**src/rtl/tile_line_fetcher_pkg.sv**
```systemverilog
// Shared constants and state encoding for the tile line fetcher and its pixel shifter.
// The tilemap is 40x30 tiles and the tile ROM returns one 16-pixel row of 4-bit colours per read.
package tile_line_fetcher_pkg;

  localparam int TILE_WIDTH       = 16;
  localparam int PIXEL_BITS       = 4;
  localparam int TILE_ROW_BITS    = 64;
  localparam int TILES_PER_ROW    = 40;
  localparam int MAP_ADDR_WIDTH   = 11;
  localparam int TILE_INDEX_WIDTH = 6;
  localparam int MAP_ROW_WIDTH    = 5;
  localparam int FETCH_LATENCY    = 4;
  localparam int COL_WIDTH        = 6;

  typedef enum logic {
    IDLE   = 1'b0,
    ACTIVE = 1'b1
  } state_e;

  // The product is truncated to the map address width; rows past the map are not range-checked.
  function automatic logic [MAP_ADDR_WIDTH-1:0] rowBase(input logic [MAP_ROW_WIDTH-1:0] mapRow);
    return MAP_ADDR_WIDTH'(32'(mapRow) * 32'(TILES_PER_ROW));
  endfunction

endpackage

```
**src/rtl/tile_line_fetcher_shifter.sv**
```systemverilog
// Serialises one 64-bit tile row into 16 colour indices, most significant nibble first.
// A load on the cycle of pixel 15 keeps consecutive tiles gap-free; clear drops the stream at once.
module tile_pixel_shifter
  import tile_line_fetcher_pkg::*;
(
  input  logic                     clock,
  input  logic                     reset_n,
  input  logic                     clear_i,
  input  logic                     load_i,
  input  logic [TILE_ROW_BITS-1:0] row_i,
  output logic                     pixel_valid_o,
  output logic [PIXEL_BITS-1:0]    pixel_o
);

  localparam logic [3:0] LAST_PIXEL = 4'(TILE_WIDTH - 1);

  logic [TILE_ROW_BITS-1:0] shift_q, shift_d;
  logic [3:0]               phase_q, phase_d;
  logic                     valid_q, valid_d;

  always_comb begin
    shift_d = shift_q;
    phase_d = phase_q;
    valid_d = valid_q;
    if (clear_i) begin
      shift_d = '0;
      phase_d = '0;
      valid_d = 1'b0;
    end else if (load_i) begin
      shift_d = row_i;
      phase_d = '0;
      valid_d = 1'b1;
    end else if (valid_q) begin
      shift_d = {shift_q[TILE_ROW_BITS-PIXEL_BITS-1:0], {PIXEL_BITS{1'b0}}};
      phase_d = phase_q + 4'd1;
      if (phase_q == LAST_PIXEL) begin
        valid_d = 1'b0;
      end
    end
  end

  always_ff @(posedge clock or negedge reset_n) begin
    if (!reset_n) begin
      shift_q <= '0;
      phase_q <= '0;
      valid_q <= 1'b0;
    end else begin
      shift_q <= shift_d;
      phase_q <= phase_d;
      valid_q <= valid_d;
    end
  end

  assign pixel_valid_o = valid_q;
  assign pixel_o       = valid_q ? shift_q[TILE_ROW_BITS-1 -: PIXEL_BITS] : '0;

endmodule

```
**src/rtl/tile_line_fetcher.sv**
```systemverilog
// Walks one tilemap row per scanline, fetching a tile index and then its ROM row every 16 cycles.
// Map read, tile read and shifter load form a three-stage pipeline that lines up with the pixel stream.
module tile_line_fetcher
  import tile_line_fetcher_pkg::*;
(
  input  logic                        clock,
  input  logic                        reset_n,
  input  logic                        line_start,
  input  logic [MAP_ROW_WIDTH-1:0]    map_row,
  input  logic [3:0]                  row_in,
  output logic                        map_read,
  output logic [MAP_ADDR_WIDTH-1:0]   map_addr,
  input  logic [TILE_INDEX_WIDTH-1:0] map_data,
  output logic                        tile_read,
  output logic [TILE_INDEX_WIDTH-1:0] tile_index,
  output logic [3:0]                  row_index,
  input  logic [TILE_ROW_BITS-1:0]    tile_dout,
  output logic                        pixel_valid,
  output logic [PIXEL_BITS-1:0]       pixel,
  output logic                        line_done
);

  localparam logic [3:0]           LAST_PHASE = 4'(TILE_WIDTH - 1);
  localparam logic [3:0]           DONE_PHASE = 4'(FETCH_LATENCY - 2);
  localparam logic [COL_WIDTH-1:0] LAST_COL   = COL_WIDTH'(TILES_PER_ROW - 1);
  localparam logic [COL_WIDTH-1:0] COL_DONE   = COL_WIDTH'(TILES_PER_ROW);

  state_e                      state_q, state_d;
  logic                        map_read_q, map_read_d;
  logic [MAP_ADDR_WIDTH-1:0]   map_addr_q, map_addr_d;
  logic [COL_WIDTH-1:0]        col_q, col_d;
  logic [3:0]                  phase_q, phase_d;
  logic [3:0]                  row_index_q, row_index_d;
  logic                        pending_q, pending_d;
  logic                        load_q, load_d;
  logic                        line_done_q, line_done_d;

  // phase_q counts 0..15 starting the cycle after line_start; col_q reaching COL_DONE marks the drain.
  always_comb begin
    state_d     = state_q;
    map_read_d  = 1'b0;
    map_addr_d  = map_addr_q;
    col_d       = col_q;
    phase_d     = phase_q;
    row_index_d = row_index_q;
    pending_d   = map_read_q;
    load_d      = pending_q;
    line_done_d = 1'b0;
    if (line_start) begin
      state_d     = ACTIVE;
      map_read_d  = 1'b1;
      map_addr_d  = rowBase(map_row);
      col_d       = '0;
      phase_d     = '0;
      row_index_d = row_in;
      pending_d   = 1'b0;
      load_d      = 1'b0;
    end else begin
      case (state_q)
        ACTIVE: begin
          phase_d = phase_q + 4'd1;
          if (phase_q == LAST_PHASE) begin
            if (col_q < LAST_COL) begin
              map_read_d = 1'b1;
              map_addr_d = map_addr_q + MAP_ADDR_WIDTH'(1);
              col_d      = col_q + COL_WIDTH'(1);
            end else if (col_q == LAST_COL) begin
              col_d = COL_DONE;
            end
          end
          if (col_q == COL_DONE && phase_q == DONE_PHASE) begin
            line_done_d = 1'b1;
            state_d     = IDLE;
          end
        end
        default: begin
          state_d = IDLE;
        end
      endcase
    end
  end

  always_ff @(posedge clock or negedge reset_n) begin
    if (!reset_n) begin
      state_q     <= IDLE;
      map_read_q  <= 1'b0;
      map_addr_q  <= '0;
      col_q       <= '0;
      phase_q     <= '0;
      row_index_q <= '0;
      pending_q   <= 1'b0;
      load_q      <= 1'b0;
      line_done_q <= 1'b0;
    end else begin
      state_q     <= state_d;
      map_read_q  <= map_read_d;
      map_addr_q  <= map_addr_d;
      col_q       <= col_d;
      phase_q     <= phase_d;
      row_index_q <= row_index_d;
      pending_q   <= pending_d;
      load_q      <= load_d;
      line_done_q <= line_done_d;
    end
  end

  tile_pixel_shifter u_shifter (
    .clock         (clock),
    .reset_n       (reset_n),
    .clear_i       (line_start),
    .load_i        (load_q),
    .row_i         (tile_dout),
    .pixel_valid_o (pixel_valid),
    .pixel_o       (pixel)
  );

  assign map_read   = map_read_q;
  assign map_addr   = map_addr_q;
  assign tile_read  = pending_q;
  assign tile_index = pending_q ? map_data : '0;
  assign row_index  = row_index_q;
  assign line_done  = line_done_q;

endmodule

```
**config.mk**
```make
export PLATFORM = ihp-sg13g2
export DESIGN_NAME = tile_line_fetcher
export DESIGN_NICKNAME = d
export VERILOG_FILES = /design/src/rtl/tile_line_fetcher_pkg.sv /design/src/rtl/tile_line_fetcher_shifter.sv /design/src/rtl/tile_line_fetcher.sv
export SDC_FILE = /design/constraint.sdc
export NUM_CORES = 1
export LEC_CHECK = 0
export BUFFER_PORTS_ARGS = -buffer_cell sg13g2_buf_2
export CAP_MARGIN = 10
export CORE_MARGIN = 25
export CORE_UTILIZATION = 55
export DETAILED_ROUTE_END_ITERATION = 8
export PLACE_DENSITY = 0.81
export SYNTH_ARGS = -nofsm -noshare
export SYNTH_HDL_FRONTEND = slang
export SYNTH_HIERARCHICAL = 1
export SYNTH_SLANG_ARGS = --single-unit
```
**constraint.sdc**
```tcl
create_clock -name clock -period 2.6 [get_ports clock]
set_clock_uncertainty 0.2 [all_clocks]
set_input_delay 0.26 -clock clock [delete_from_list [all_inputs] [get_ports clock]]
set_output_delay 0.26 -clock clock [all_outputs]
set_load 0.05 [all_outputs]
```
### After elaboration in Yosys (flattened, before gate mapping)

Cells that the tools add are included.

| cells by class | value |
|---|---|
| $add $sub $neg | 4 |
| $mul | 1 |
| div/mod/pow operators | 0 |
| magnitude comparators | 1 |
| equal/unequal tests | 5 |
| shift-type cells | 0 |
| mux-type cells | 35 |
| bitwise gates (word level) | 0 |
| reduce and logical (&&, ||, !) cells | 8 |

Operators by type and width:

| operator | number |
|---|---|
| 64-bit 2-to-1 mux | 3 |
| 11-bit 2-to-1 mux | 4 |
| 6-bit 2-to-1 mux | 6 |
| 4-bit 2-to-1 mux | 6 |
| 1-bit 2-to-1 mux | 16 |
| 6-bit equality test (second input constant) | 2 |
| 11-bit by 1-bit adder with 11-bit output (second input constant) | 1 |
| 4-bit by 1-bit adder with 4-bit output (second input constant) | 2 |
| 4-bit equality test (second input constant) | 2 |
| 5-bit by 3-bit multiplier with 8-bit output (second input constant) | 1 |
| 6-bit by 1-bit adder with 6-bit output (second input constant) | 1 |
| 6-bit < comparator (second input constant) | 1 |
| 3-bit AND reduction | 2 |
| 2-bit nonzero test | 3 |
| 3-bit nonzero test | 2 |
| 4-bit by 2-bit equality test with 1-bit output (second input constant) | 1 |
| 1-bit logical AND | 1 |

| storage, ports and cells | value |
|---|---|
| register bits | 99 |
| bits in latches | 0 |
| bits in writable memories | 0 |
| ROM bits | 0 |
| bits of input ports | 82 |
| output and inout port bits | 29 |
| word-level logic and storage cells | 66 |
| memories kept | 0 |

### Logic depth before layout (Yosys ltp)

Gate-level depths: netlist (run 1).

| logic depth | value |
|---|---|
| word-level depth | 6 |
| gate-level depth with buffers | 6 |
| depth with buffers taken out | 4 |

### Cells and area by module

Netlist (run 1), hierarchy kept.

By module, submodules not included:

| module | times used | cells each | area an instance (um2) | seq. area each (um2) |
|---|---|---|---|---|
| tile_pixel_shifter | 1 | 367 | 6724.0 | 3380.2 |
| tile_line_fetcher | 1 | 184 | 3028.1 | 1469.7 |

### Worst setup path before layout (run 1)

Ideal clock, no wire load.

| timing | value |
|---|---|
| kind | reg-to-reg |
| from | reg map_addr_q[0] (netlist: map_addr[0]) |
| to | reg map_addr_q[6] (netlist: map_addr[6]) |
| library setup time | 0.119 ns |
| arrival | 0.956 ns |
| required time | 2.281 ns |
| path slack | 1.325 ns |
| stages on the path, launching flop included | 6 |
| buffers on the path | 1 |
| period minus slack after synthesis | 1.275 ns |
| cells stage by stage | dfrbpq_1 -> and3_1 -> nand4_1 -> buf_4 -> or4_1 -> nand3_1 |

| on the way | value |
|---|---|
| word-level cells in the longest chain between the ends | 5 |

RTL lines:

| element | line | text |
|---|---|---|
| from (decl) | tile_line_fetcher.sv:30 | `logic [MAP_ADDR_WIDTH-1:0] map_addr_q, map_addr_d;` |
| from (signal assigned) | tile_line_fetcher.sv:97 | `map_addr_q <= map_addr_d;` |
| 11-bit by 1-bit adder with 11-bit output | tile_line_fetcher.sv:65 | `map_addr_d = map_addr_q + MAP_ADDR_WIDTH'(1);` |
| 11-bit 2-to-1 mux | tile_line_fetcher.sv:63 | `if (col_q < LAST_COL) begin` |
| 11-bit 2-to-1 mux | tile_line_fetcher.sv:62 | `if (phase_q == LAST_PHASE) begin` |
| 11-bit 2-to-1 mux | tile_line_fetcher.sv:59 | `case (state_q)` |
| 11-bit 2-to-1 mux | tile_line_fetcher.sv:49 | `if (line_start) begin` |

No other way between the ends. The select of a mux whose other input is x is not followed.
A chain may end at the register's enable or synchronous reset.

### Final worst setup path (run 1)

| timing | value |
|---|---|
| from | reg u_shifter.valid_q (netlist: u_shifter/pixel_valid_o) |
| to | out pixel[2] |

| on the way | value |
|---|---|
| word-level cells in the longest chain between the ends | 1 |

RTL lines:

| element | line | text |
|---|---|---|
| from (decl) | tile_line_fetcher_shifter.sv:19 | `logic valid_q, valid_d;` |
| from (signal assigned) | tile_line_fetcher_shifter.sv:50 | `valid_q <= valid_d;` |
| 4-bit 2-to-1 mux | tile_line_fetcher_shifter.sv:55 | `assign pixel_o = valid_q ? shift_q[TILE_ROW_BITS-1 -: PIXEL_BITS] : '0;` |
| to (decl) | tile_line_fetcher.sv:19 | `output logic [PIXEL_BITS-1:0] pixel,` |

No other way between the ends.

==> results of run 1 <==
-- synth_stat cells, drive strengths merged --
cell type	count	share of area
inv	10	0.0056
or4	3	0.0045
nor4	3	0.0033
nand2b	62	0.058
nand2	11	0.0082
and3	3	0.0039
and4	5	0.0074
o21ai	70	0.065
nor2b	9	0.0084
or2	1	0.00093
nor3	10	0.010
buf	42	0.057
xor2	9	0.013
nand3b	2	0.0026
and2	15	0.014
dfrbpq	99	0.50
nand3	11	0.010
a22oi	7	0.0078
xnor2	7	0.010
a221oi	1	0.0015
a21o	4	0.0052
nand4	13	0.015
a21oi	7	0.0065
nor2	80	0.060
mux2	67	0.12
-- worst reg2reg max path, stage delays in order (launching register included) --
cell           delay (ns)
dfrbpq_1             0.23
buf_1                0.19
buf_1                0.24
mux2_1               0.21
o21ai_1              0.09
nor2_1               0.04
dlygate4sd3_1        0.37
-- routing by layer --
| metal | routed length, um | part of all wire | global-route usage | vias to the layer above |
|---|---|---|---|---|
| Metal5 | 15 | 0.00074 | 0 | - |
| Metal4 | 864 | 0.042 | 0.00147 | 4 |
| Metal1 | - | - | - | 2426 |
| Metal2 | 11600 | 0.57 | 0.229 | 2153 |
| Metal3 | 7890 | 0.39 | 0.112 | 154 |
-- timing repair --
item,in CTS,in global routing
hold buffers,71,0
hold endpoints to repair,72,0
setup buffers,0,0
-- how the worst min path moves through the flow --
stage | start | to | slack, ns | depth (start not counted)
finish | tile_dout[43] | u_shifter/shift_q[43] | 0.01 | 4
CTS | tile_dout[43] | u_shifter/shift_q[43] | 0.0007 | 4
floorplan | u_shifter/shift_q[0] | u_shifter/shift_q[0] | 0.08 | 2
detailed placement | map_read | tile_read | 0.07 | 1
global route | tile_dout[43] | u_shifter/shift_q[43] | 0.01 | 4
global placement | map_read | tile_read | 0.07 | 1
-- flip-flops by register name, summed over array words and instances, names as in the netlist --
name	cells
col_q	6
line_done	1
load_q	1
map_addr	11
map_read	1
phase_q	4
row_index	4
state_q	1
tile_read	1
u_shifter/phase_q	4
u_shifter/pixel_valid_o	1
u_shifter/shift_q	64
-- logic make-up (layout without fill, tap and decap cells) --
| group | after synthesis | after routing | share of synthesized area |
|---|---|---|---|
| simple gates | 228 | 228 | 0.205 |
| flops | 99 | 99 | 0.497 |
| compound gates | 89 | 89 | 0.0861 |
| mux | 67 | 67 | 0.125 |
| buf+inv | 52 | 288 | 0.0629 |
| xor+xnor | 16 | 16 | 0.0238 |
-- metrics by stage --
stage               worst slack (ns)  hold WS [ns]   util  power (W)  cell area, um^2
CTS                            0.837      0.000738  0.723    0.00347            12300
finish                         0.854        0.0124  0.723    0.00346            12300
floorplan                       1.33        0.0824      -    0.00245             9750
global route                   0.745        0.0118  0.723    0.00357            12300
detailed placement              1.04        0.0675  0.627    0.00257            10700
global placement                1.09        0.0661  0.627    0.00255            10700
-- power by group --
group | internal, W | switching, W
Combinational | 0.000225 | 0.000201
Clock | 0.000479 | 0.000366
Sequential | 0.00215 | 0.0000382
-- final cells by class --
| class | instances | area (um^2) |
|---|---|---|
| inverters | 10 | 54.4 |
| multi-input cells | 400 | 4290 |
| repair buffers | 248 | 2650 |
| fillers | 723 | 4720 |
| clock buffers | 17 | 392 |
| flip-flops and latches | 99 | 4850 |
| clock inverters | 13 | 70.8 |
==> metrics.txt, run 1 <==
# TYPE chip_impl_metric gauge
chip_impl_info{name="crit-reg2reg-capture",value="u_shifter/shift_q[5]"} 1
chip_impl_metric{name="floorplan.core_area",unit="um^2"} 17000
chip_impl_metric{name="maximum_number_of_pins_on_one_net_before_global_route_repair",unit=""} 17
chip_impl_metric{name="core.rowCount",unit=""} 34
chip_impl_metric{name="post_synth_instance_area",unit="um^2"} 9750
chip_impl_metric{name="clk_transition_reported_paths",unit="ns"} 0.04
chip_impl_metric{name="timing_worst_slew_pin_value",unit="ns"} 0.430
chip_impl_metric{name="cts.sink_count",unit=""} 99
chip_impl_metric{name="vias",unit=""} 4737
chip_impl_metric{name="power.static_leakage",unit="nW"} 393
chip_impl_metric{name="tap_cells",unit=""} 0
chip_impl_metric{name="ctsLongestPathBuffers",unit=""} 2
chip_impl_metric{name="synth_seq_cells",unit=""} 99
chip_impl_metric{name="slew_violations",unit=""} 0
chip_impl_metric{name="fmaxAchievable",unit="MHz"} 573
chip_impl_info{name="mostFrequentLayoutCells",value="112 x buf_2, 99 x dfrbpq_1, 80 x nor2_1"} 1
chip_impl_info{name="critical_path.startpoint",value="u_shifter/pixel_valid_o"} 1
chip_impl_metric{name="finalNonFillerCells",unit=""} 787
chip_impl_info{name="holdCritPathClass",value="in -> reg"} 1
chip_impl_metric{name="num_io_pins",unit=""} 111
chip_impl_metric{name="detail_route.wl_per_cell",unit="um"} 25.9
chip_impl_metric{name="finalHoldViolations",unit=""} 0
chip_impl_metric{name="setup_tns",unit="ns"} 0
chip_impl_metric{name="worst-endpoint-required",unit="ns"} 2.14
chip_impl_metric{name="clk_latency",unit="ns"} 0.33
chip_impl_metric{name="cell_count_of_the_worst_reg_to_reg_path",unit=""} 6
chip_impl_metric{name="setup-violations-final",unit=""} 0
chip_impl_info{name="cts_tree",value="done"} 1
chip_impl_metric{name="peakVddDrop",unit="mV"} 3.50
chip_impl_metric{name="synth.yosys.warnings",unit=""} 4
chip_impl_metric{name="postSynthAreaPerCell",unit="um^2"} 17.7
chip_impl_metric{name="start_util",unit=""} 0.573
chip_impl_metric{name="synth.net_count",unit=""} 633
chip_impl_metric{name="ctsHtreeMaxLevel",unit=""} 4
chip_impl_metric{name="post_synth_inst_count",unit=""} 551
chip_impl_metric{name="regToRegSetupSlack",unit="ns"} 0.92
chip_impl_info{name="critPathKind",value="reg -> out"} 1
chip_impl_metric{name="timing.final.crit_share",unit=""} 0.672
chip_impl_metric{name="hpwlAfterDp",unit="um"} 15000
chip_impl_info{name="critical_path.top_delay_family",value="buffers and inverters"} 1
chip_impl_info{name="cell_chain_of_the_critical_path",value="buf_1 > buf_1 > and2_1 > buf_2"} 1
chip_impl_metric{name="drtIter0Drc",unit=""} 352
chip_impl_info{name="critical_path.endpoint",value="pixel[2]"} 1
chip_impl_metric{name="placed_cells",unit=""} 686
chip_impl_metric{name="synth.yosys.seq_area_share",unit=""} 0.497
chip_impl_metric{name="antenna_found_initial",unit=""} 0
chip_impl_metric{name="dieArea",unit="um^2"} 33500
chip_impl_metric{name="gp_weighted_congestion",unit=""} 0.525
chip_impl_metric{name="height_of_the_chip",unit="um"} 183
chip_impl_metric{name="cts_resized",unit=""} 0
chip_impl_info{name="layout_commonest_cell",value="buf_2"} 1
chip_impl_metric{name="cts_inserted_buffers",unit=""} 17
chip_impl_metric{name="drt-pass1-iter-count",unit=""} 5
chip_impl_metric{name="drv_cap",unit=""} 0
chip_impl_metric{name="path_buf_inv",unit=""} 3
chip_impl_metric{name="netlist-cell-type-count",unit=""} 30
chip_impl_info{name="worstSetupStartpointType",value="register"} 1
chip_impl_info{name="violations",value="max-fanout violations"} 1
chip_impl_info{name="critical_path.most_common_cell",value="buf_1"} 1
chip_impl_metric{name="maxSlewHeadroom",unit=""} 0.828
chip_impl_metric{name="grt_pass1_vias",unit=""} 4720
chip_impl_metric{name="drive_above_1_share",unit=""} 0.165
chip_impl_metric{name="grt_first_pass_wirelength",unit="um"} 31900
chip_impl_metric{name="insertedDiodeCount",unit=""} 0
chip_impl_metric{name="globalRouteOverflowTotal",unit=""} 0
chip_impl_metric{name="pwr_density_cell",unit="nW/um^2"} 281
chip_impl_metric{name="wirelength",unit="um"} 20400
chip_impl_metric{name="route.detailed.vias_per_inst",unit=""} 6.02
chip_impl_metric{name="layout_area_growth_over_synthesis",unit="%"} 26.2
chip_impl_info{name="critPathSlowestCell",value="buf_1"} 1
chip_impl_metric{name="fanout_violations",unit=""} 1
chip_impl_metric{name="finalCriticalPeriod",unit="ns"} 1.75
chip_impl_metric{name="final_nets",unit=""} 858
chip_impl_metric{name="drc",unit=""} 0
chip_impl_info{name="worstSetupEndpointType",value="primary output"} 1
chip_impl_metric{name="critical_path_fanouts_max",unit=""} 8
chip_impl_info{name="r2r-start",value="u_shifter/pixel_valid_o"} 1
chip_impl_metric{name="arrival",unit="ns"} 1.29
chip_impl_info{name="rsz0062_at_grt",value="no"} 1
chip_impl_metric{name="route.antenna.remaining_nets",unit=""} 0
chip_impl_info{name="run_status",value="finished, violations left"} 1
chip_impl_metric{name="path_depth",unit=""} 4
chip_impl_metric{name="die_w",unit="um"} 183
chip_impl_metric{name="crit_path_max_incr_delay",unit="ns"} 0.24
chip_impl_info{name="clockRootBuffer",value="buf_4"} 1
chip_impl_metric{name="io_buffer_count",unit=""} 110
chip_impl_metric{name="grt_util_all_layers",unit=""} 0.0823
No activity file was read; power rests on OpenSTA's default activity.
==> inputs of run 2 (changes only) <==
Settings changed: ABC_AREA from default to 1, CORE_UTILIZATION 55 to 51, PLACE_DENSITY 0.81 to 0.78.
Clock period 2.6 ns to 1.5 ns, I/O delays scaled along.
==> run 2 against run 1 <==
The flow still finishes with violations (max-fanout violations). Setup slack got worse by 0.76 ns. Utilization decreased by 1.7 points. Register-to-register slack lost 0.81 ns. Synthesized cell count is 29% higher. Worst hold slack got worse by 0.00079 ns. Power is 110% higher.
==> metrics.txt, run 2 <==
# TYPE chip_impl_metric gauge
chip_impl_info{name="run_status",value="finished, violations left"} 1
chip_impl_info{name="violations",value="max-fanout violations"} 1
chip_impl_metric{name="pwr_density_cell",unit="nW/um^2"} 543
chip_impl_info{name="mostFrequentLayoutCells",value="224 x nand2_1, 123 x buf_2, 113 x inv_1"} 1
chip_impl_metric{name="synth.yosys.seq_area_share",unit=""} 0.483
chip_impl_metric{name="antenna_found_initial",unit=""} 0
chip_impl_metric{name="ctsHtreeMaxLevel",unit=""} 4
chip_impl_metric{name="grt_util_all_layers",unit=""} 0.0820
chip_impl_metric{name="critical_path_fanouts_max",unit=""} 8
chip_impl_metric{name="synth_top_area_frac",unit=""} 0.483
chip_impl_metric{name="finalNonFillerCells",unit=""} 981
chip_impl_metric{name="route.detailed.vias_per_inst",unit=""} 5.43
chip_impl_metric{name="io_buffer_count",unit=""} 110
chip_impl_metric{name="metal2_length",unit="um"} 12500
chip_impl_metric{name="number_of_flip_flops_in_the_largest_register",unit=""} 64
chip_impl_metric{name="wl_metal4",unit="um"} 936
chip_impl_info{name="ys_top_cells_by_area",value="dfrbpq_1 48%, nand2_1 16%, o21ai_1 6.6%, inv_1 5.4%, nand2b_2 5.2%"} 1
chip_impl_info{name="r2r-start",value="map_addr[0]"} 1
chip_impl_info{name="register_bank_with_the_most_flops",value="u_shifter/shift_q"} 1
chip_impl_metric{name="floorplan.core_area",unit="um^2"} 19000
chip_impl_metric{name="power.static_leakage",unit="nW"} 465
chip_impl_info{name="ys.flop_type",value="dfrbpq_1"} 1
chip_impl_metric{name="drtIter0Drc",unit=""} 323
chip_impl_metric{name="fanout_violations",unit=""} 1
chip_impl_metric{name="intPower",unit="W"} 0.00591
chip_impl_metric{name="layout_area_growth_over_synthesis",unit="%"} 33.6
chip_impl_metric{name="arrival",unit="ns"} 1.39
chip_impl_metric{name="netlist-cell-type-count",unit=""} 31
chip_impl_metric{name="detail_route.wl_per_cell",unit="um"} 22.3
chip_impl_metric{name="cts.sink_count",unit=""} 99
chip_impl_metric{name="maxSlewHeadroom",unit=""} 0.908
chip_impl_metric{name="share_seq_of_total_power",unit=""} 0.540
chip_impl_metric{name="combPwrFrac",unit=""} 0.127
chip_impl_metric{name="num_io_pins",unit=""} 111
chip_impl_metric{name="postSynthAreaPerCell",unit="um^2"} 14.2
chip_impl_metric{name="placedInstanceArea",unit="um^2"} 11300
chip_impl_metric{name="clock_power_share",unit=""} 0.334
chip_impl_metric{name="finalCriticalPeriod",unit="ns"} 1.40
chip_impl_metric{name="drt-pass1-iter-count",unit=""} 5
chip_impl_metric{name="clk_transition_reported_paths",unit="ns"} 0.03
chip_impl_metric{name="timing.final.crit_share",unit=""} 0.935
chip_impl_metric{name="vias",unit=""} 5323
chip_impl_metric{name="start_util",unit=""} 0.529
chip_impl_info{name="worstSetupStartpointType",value="input pin"} 1
chip_impl_metric{name="metal3_length",unit="um"} 8430
chip_impl_metric{name="finalHoldViolations",unit=""} 0
chip_impl_info{name="layout_commonest_cell",value="nand2_1"} 1
chip_impl_metric{name="drc",unit=""} 0
chip_impl_metric{name="hpwlAfterDp",unit="um"} 16100
chip_impl_info{name="yosys.area.top_type",value="dfrbpq_1"} 1
chip_impl_metric{name="hold_path_depth",unit=""} 5
chip_impl_metric{name="post_synth_inst_count",unit=""} 709
chip_impl_metric{name="cell_count_of_the_worst_reg_to_reg_path",unit=""} 9
chip_impl_metric{name="fmaxAchievable",unit="MHz"} 713
chip_impl_metric{name="post-route-util",unit=""} 0.706
chip_impl_metric{name="switchingPower",unit="W"} 0.00137
chip_impl_metric{name="tap_cells",unit=""} 0
chip_impl_metric{name="grt_first_pass_wirelength",unit="um"} 34700
chip_impl_info{name="synth_commonest_cells",value="224 x nand2_1, 100 x inv_1, 99 x dfrbpq_1, 73 x o21ai_1, 36 x nand2b_2"} 1
chip_impl_metric{name="ctsLongestPathBuffers",unit=""} 2
chip_impl_metric{name="final_nets",unit=""} 1052
chip_impl_metric{name="clk_latency",unit="ns"} 0.30
chip_impl_info{name="worst_hold_startpoint",value="map_row[2]"} 1
chip_impl_metric{name="setup_tns",unit="ns"} 0
chip_impl_metric{name="placed_cells",unit=""} 870
chip_impl_info{name="crit-reg2reg-capture",value="map_addr[10]"} 1
chip_impl_metric{name="peakVddDrop",unit="mV"} 19.4
chip_impl_info{name="yosys.cell_count.top_type",value="nand2_1"} 1
chip_impl_metric{name="post_synth_instance_area",unit="um^2"} 10000
chip_impl_metric{name="route.antenna.remaining_nets",unit=""} 0
chip_impl_metric{name="regToRegSetupSlack",unit="ns"} 0.11
chip_impl_metric{name="setup-violations-final",unit=""} 0
chip_impl_info{name="holdCritPathClass",value="in -> reg"} 1
chip_impl_metric{name="synth_seq_cells",unit=""} 99
chip_impl_metric{name="die_w",unit="um"} 190
chip_impl_info{name="critPathKind",value="in -> reg"} 1
chip_impl_metric{name="drive_above_1_share",unit=""} 0.206
chip_impl_metric{name="minimum_setup_slack_in_the_final_design",unit="ns"} 0.0981
chip_impl_metric{name="drv_cap",unit=""} 0
chip_impl_metric{name="minimum_setup_slack_after_placement",unit="ns"} 0.0512
chip_impl_info{name="rsz0062_at_grt",value="no"} 1
chip_impl_info{name="clockRootBuffer",value="buf_8"} 1
chip_impl_metric{name="slew_violations",unit=""} 0
chip_impl_info{name="timing.hold.worst_endpoint",value="map_addr[9]"} 1
chip_impl_metric{name="synth.yosys.warnings",unit=""} 4
chip_impl_metric{name="swShare",unit=""} 0.189
chip_impl_metric{name="globalRouteOverflowTotal",unit=""} 0
chip_impl_metric{name="core.rowCount",unit=""} 36
chip_impl_metric{name="fill_cell_instance_count_of_the_final_layout",unit=""} 849
chip_impl_info{name="cts_tree",value="done"} 1
chip_impl_metric{name="dieArea",unit="um^2"} 36200
chip_impl_metric{name="insertedDiodeCount",unit=""} 0
chip_impl_info{name="worstSetupEndpointType",value="register"} 1
chip_impl_metric{name="post-route-cell-area",unit="um^2"} 13400
chip_impl_metric{name="height_of_the_chip",unit="um"} 190
chip_impl_metric{name="worst-endpoint-required",unit="ns"} 1.48
chip_impl_metric{name="synth.net_count",unit=""} 791
chip_impl_metric{name="cts_inserted_buffers",unit=""} 17
chip_impl_metric{name="grt_pass1_vias",unit=""} 5418
chip_impl_metric{name="maximum_number_of_pins_on_one_net_before_global_route_repair",unit=""} 17
chip_impl_metric{name="timing_worst_slew_pin_value",unit="ns"} 0.232
chip_impl_metric{name="gp_weighted_congestion",unit=""} 0.526
chip_impl_metric{name="wirelength",unit="um"} 21900
[run 2: logic make-up after synthesis]
| kind of cell | synth area share |
|---|---|
| compound gates | 0.0966 |
| xor+xnor | 0.0101 |
| buf+inv | 0.104 |
| flops | 0.483 |
| mux | 0.00722 |
| simple gates | 0.299 |
[run 2: cell type report]
type / count / area, um^2 / share of cell area
multi-input combinational: 472 / 4160 / 0.310
clock inverter: 13 / 70.8 / 0.00527
timing repair buffer: 275 / 3000 / 0.224
sequential: 99 / 4850 / 0.362
inverter: 105 / 584 / 0.0435
clock buffer: 17 / 749 / 0.0558
[run 2: repair_timing]
action,4_1_cts,5_1_grt
setup buffers,0,5
endpoints found under the setup margin,0,22
hold buffers,76,0
gates resized for setup,0,10
endpoints found under the hold margin,79,0
[run 2: per-layer routing]
layer,up-vias,share of wire,global-route usage
Metal5,-,0.00014,0
Metal2,2358,0.57,0.226
Metal3,157,0.39,0.112
Metal1,2806,-,-
Metal4,2,0.043,0.00307
[run 2: critical path, stage by stage]
cell           delay [ns]
buf_2                0.10
dlygate4sd3_1        0.42
nor2_2               0.11
inv_4                0.05
nor2_2               0.09
buf_8                0.11
buf_1                0.18
nand2b_2             0.07
nand2_1              0.05
inv_1                0.03
[run 2: per-stage QoR]
step | total power, W | hold slack (ns)
3_3_place_gp | 0.00471 | 0.0721
4_1_cts | 0.00730 | 0.000682
6_report | 0.00728 | 0.0116
5_1_grt | 0.00753 | 0.0135
3_5_place_dp | 0.00474 | 0.0684
2_1_floorplan | 0.00447 | 0.0470
[run 2: worst max path at each step]
| stage | from | end | slack (ns) | depth (start not counted) |
|---|---|---|---|---|
| 2_1_floorplan | map_addr[0] | map_addr[10] | 0.05 | 8 |
| 3_3_place_gp | line_start | col_q[2] | 0.11 | 10 |
| 3_5_place_dp | state_q | col_q[4] | 0.05 | 11 |
| 4_1_cts | line_start | u_shifter/shift_q[50] | 0.009 | 10 |
| 5_1_grt | phase_q[1] | col_q[4] | 0.004 | 11 |
| 6_report | line_start | u_shifter/shift_q[32] | 0.1 | 10 |
[run 2: power groups by stage]
| stage | Sequential (W) | Combinational (W) | Clock (W) |
|---|---|---|---|
| after floorplan | 0.00400 | 0.000468 | 0 |
| after global placement | 0.00395 | 0.000764 | 0 |
| after detailed placement | 0.00395 | 0.000789 | 0 |
| after CTS | 0.00393 | 0.000915 | 0.00246 |
| after global routing | 0.00394 | 0.00101 | 0.00257 |
| final | 0.00393 | 0.000923 | 0.00243 |
==> inputs of run 3 (changes only) <==
Settings changed: ABC_AREA 1 to default, CTS_CLUSTER_DIAMETER from default to 200, PLACE_DENSITY 0.78 to 0.79.
==> run 3 against run 2 <==
The flow still finishes with violations (max-fanout violations). Count of clock-buffer cells in the layout did not move. First-iteration DRC count fell by 6.5%. Worst hold slack improved by 0.082 ns. Global-route usage fell by 0.26 points. Sequential power fell by 3%. Critical path type unchanged. Largest power group unchanged.
==> metrics.txt, run 3 (synthesized netlist as in run 1, its figures left out) <==
# TYPE chip_impl_metric gauge
chip_impl_info{name="run_status",value="finished, violations left"} 1
chip_impl_info{name="violations",value="max-fanout violations"} 1
chip_impl_metric{name="timing.final.crit_share",unit=""} 0.970
chip_impl_info{name="clockRootBuffer",value="buf_4"} 1
chip_impl_metric{name="area_of_the_multi_input_gates",unit="um^2"} 4290
chip_impl_info{name="critical_path.top_delay_family",value="buffers and inverters"} 1
chip_impl_metric{name="fill_cell_instance_count_of_the_final_layout",unit=""} 850
chip_impl_metric{name="number_of_flip_flops_in_the_largest_register",unit=""} 64
chip_impl_info{name="worstSetupStartpointType",value="input pin"} 1
chip_impl_metric{name="insertedDiodeCount",unit=""} 0
chip_impl_metric{name="dieArea",unit="um^2"} 35500
chip_impl_metric{name="wirelength",unit="um"} 20900
chip_impl_metric{name="ff_latch_area",unit="um^2"} 4850
chip_impl_metric{name="gp_weighted_congestion",unit=""} 0.527
chip_impl_info{name="rsz0062_at_grt",value="no"} 1
chip_impl_metric{name="maxSlewHeadroom",unit=""} 0.907
chip_impl_metric{name="slew_violations",unit=""} 0
chip_impl_info{name="layout_commonest_cell",value="buf_2"} 1
chip_impl_metric{name="cts.sink_count",unit=""} 99
chip_impl_metric{name="setup-violations-final",unit=""} 0
chip_impl_metric{name="globalRouteOverflowTotal",unit=""} 0
chip_impl_metric{name="timing_worst_slew_pin_value",unit="ns"} 0.233
chip_impl_metric{name="vias",unit=""} 4817
chip_impl_metric{name="hpwlAfterDp",unit="um"} 15100
chip_impl_metric{name="core.rowCount",unit=""} 36
chip_impl_metric{name="detail_route.wl_per_cell",unit="um"} 25.7
chip_impl_metric{name="tap_cells",unit=""} 0
chip_impl_metric{name="peakVddDrop",unit="mV"} 10.9
chip_impl_metric{name="minimum_setup_slack_after_placement",unit="ns"} 0.111
chip_impl_info{name="critPathSlowestCell",value="dlygate4sd3_1"} 1
chip_impl_metric{name="crit_path_max_incr_delay",unit="ns"} 0.41
chip_impl_metric{name="maximum_number_of_pins_on_one_net_before_global_route_repair",unit=""} 17
chip_impl_metric{name="fmaxAchievable",unit="MHz"} 688
chip_impl_metric{name="worst-endpoint-required",unit="ns"} 1.52
chip_impl_metric{name="drive_above_1_share",unit=""} 0.186
chip_impl_metric{name="critical_path_fanouts_max",unit=""} 8
chip_impl_metric{name="grt_first_pass_wirelength",unit="um"} 33000
chip_impl_metric{name="cts_inserted_buffers",unit=""} 17
chip_impl_metric{name="grt_util_all_layers",unit=""} 0.0794
chip_impl_metric{name="path_buf_inv",unit=""} 5
chip_impl_metric{name="die_w",unit="um"} 188
chip_impl_metric{name="io_buffer_count",unit=""} 110
chip_impl_metric{name="drv_cap",unit=""} 0
chip_impl_metric{name="ctsHtreeMaxLevel",unit=""} 4
chip_impl_info{name="worstSetupEndpointType",value="register"} 1
chip_impl_metric{name="wl_metal4",unit="um"} 827
chip_impl_metric{name="grt_pass1_vias",unit=""} 4854
chip_impl_metric{name="start_util",unit=""} 0.520
chip_impl_metric{name="fanout_violations",unit=""} 1
chip_impl_metric{name="finalCriticalPeriod",unit="ns"} 1.45
chip_impl_info{name="cell_chain_of_the_critical_path",value="dlygate4sd3_1 > buf_2 > buf_2 > buf_1 > nand4_1 > dlygate4sd3_1 > nand4_1"} 1
chip_impl_metric{name="finalHoldViolations",unit=""} 0
chip_impl_metric{name="drc",unit=""} 0
chip_impl_metric{name="ctsLongestPathBuffers",unit=""} 2
chip_impl_metric{name="metal3_length",unit="um"} 8270
chip_impl_metric{name="power.static_leakage",unit="nW"} 480
chip_impl_metric{name="antenna_found_initial",unit=""} 0
chip_impl_info{name="holdCritPathClass",value="reg -> reg"} 1
chip_impl_info{name="register_bank_with_the_most_flops",value="u_shifter/shift_q"} 1
chip_impl_metric{name="arrival",unit="ns"} 1.47
chip_impl_metric{name="metal2_length",unit="um"} 11800
chip_impl_metric{name="final_nets",unit=""} 885
chip_impl_metric{name="clk_latency",unit="ns"} 0.34
chip_impl_metric{name="layout_area_growth_over_synthesis",unit="%"} 30.2
chip_impl_metric{name="drtIter0Drc",unit=""} 302
chip_impl_info{name="cts_tree",value="done"} 1
chip_impl_metric{name="route.detailed.vias_per_inst",unit=""} 5.92
chip_impl_info{name="mostFrequentLayoutCells",value="122 x buf_2, 97 x dfrbpq_1, 80 x nor2_1"} 1
chip_impl_metric{name="num_io_pins",unit=""} 111
chip_impl_metric{name="floorplan.core_area",unit="um^2"} 18700
chip_impl_metric{name="drt-pass1-iter-count",unit=""} 4
chip_impl_metric{name="height_of_the_chip",unit="um"} 188
chip_impl_metric{name="pwr_density_cell",unit="nW/um^2"} 477
chip_impl_metric{name="minimum_setup_slack_in_the_final_design",unit="ns"} 0.0457
chip_impl_metric{name="route.antenna.remaining_nets",unit=""} 0
chip_impl_metric{name="setup_tns",unit="ns"} 0
chip_impl_info{name="critPathKind",value="in -> reg"} 1
chip_impl_metric{name="clk_transition_reported_paths",unit="ns"} 0.04
[run 3: cell types whose count changed in the layout (fill, tap and decap cells not counted), sizes merged, moves of 9 or more]
cell / previous run / this run
inv: 118 / 23
and2: 2 / 15
nand2: 228 / 11
mux2: 4 / 67
nand4: 2 / 13
a21oi: 27 / 7
nor2: 31 / 80
xor2: 0 / 9
[run 3: through the flow]
stage	total power, W	hold WS (ns)	utilization	cell area (um^2)	std cells
global route	0.00626	0.103	0.677	12700	814
CTS	0.00608	0.0808	0.677	12700	813
detailed placement	0.00447	0.0689	0.583	10900	704
global placement	0.00444	0.0674	0.583	10900	704
floorplan	0.00424	0.0470	-	9750	551
finish	0.00605	0.0939	0.677	12700	814
[run 3: power by group]
| part | switching, W | internal (W) | total [W] |
|---|---|---|---|
| Combinational | 0.000349 | 0.000421 | 0.000771 |
| Sequential | 0.0000675 | 0.00373 | 0.00380 |
| Clock | 0.000652 | 0.000831 | 0.00148 |
[run 3: what timing repair did]
action | 4_1_cts | 5_1_grt
setup buffers | 0 | 1
gates resized for setup | 1 | 3
hold buffers | 79 | 0
endpoints found under the setup margin | 2 | 7
pin swaps | 0 | 1
endpoints found under the hold margin | 92 | 0
[run 3: path summary, 6_finish.rpt]
check | endpoint | from | cells past startpoint | slack, ns
setup / recovery | map_addr[7] | line_start | 7 | 0.05
hold / removal | tile_read | map_read | 1 | 0.09
setup reg to reg | map_addr[8] | state_q | 5 | 0.09
hold reg to reg | tile_read | map_read | 1 | 0.09
max in group asynchronous | map_addr[1] | reset_n | 4 | 0.42
min in group asynchronous | u_shifter/shift_q[53] | reset_n | 2 | 0.24
[run 3: final cells by class]
| type | instances | area share |
|---|---|---|
| clock buffer | 17 | 0.0309 |
| clock inverter | 13 | 0.00557 |
| inverter | 10 | 0.00429 |
| multi-input combinational | 400 | 0.338 |
| sequential | 99 | 0.382 |
| timing repair buffer | 275 | 0.239 |
[run 3: routing by layer]
layer	part of all wire	up-vias	global-route usage
Metal1	-	2486	-
Metal2	0.57	2189	0.221
Metal3	0.40	142	0.109
Metal4	0.039	0	0
Metal5	0	-	0
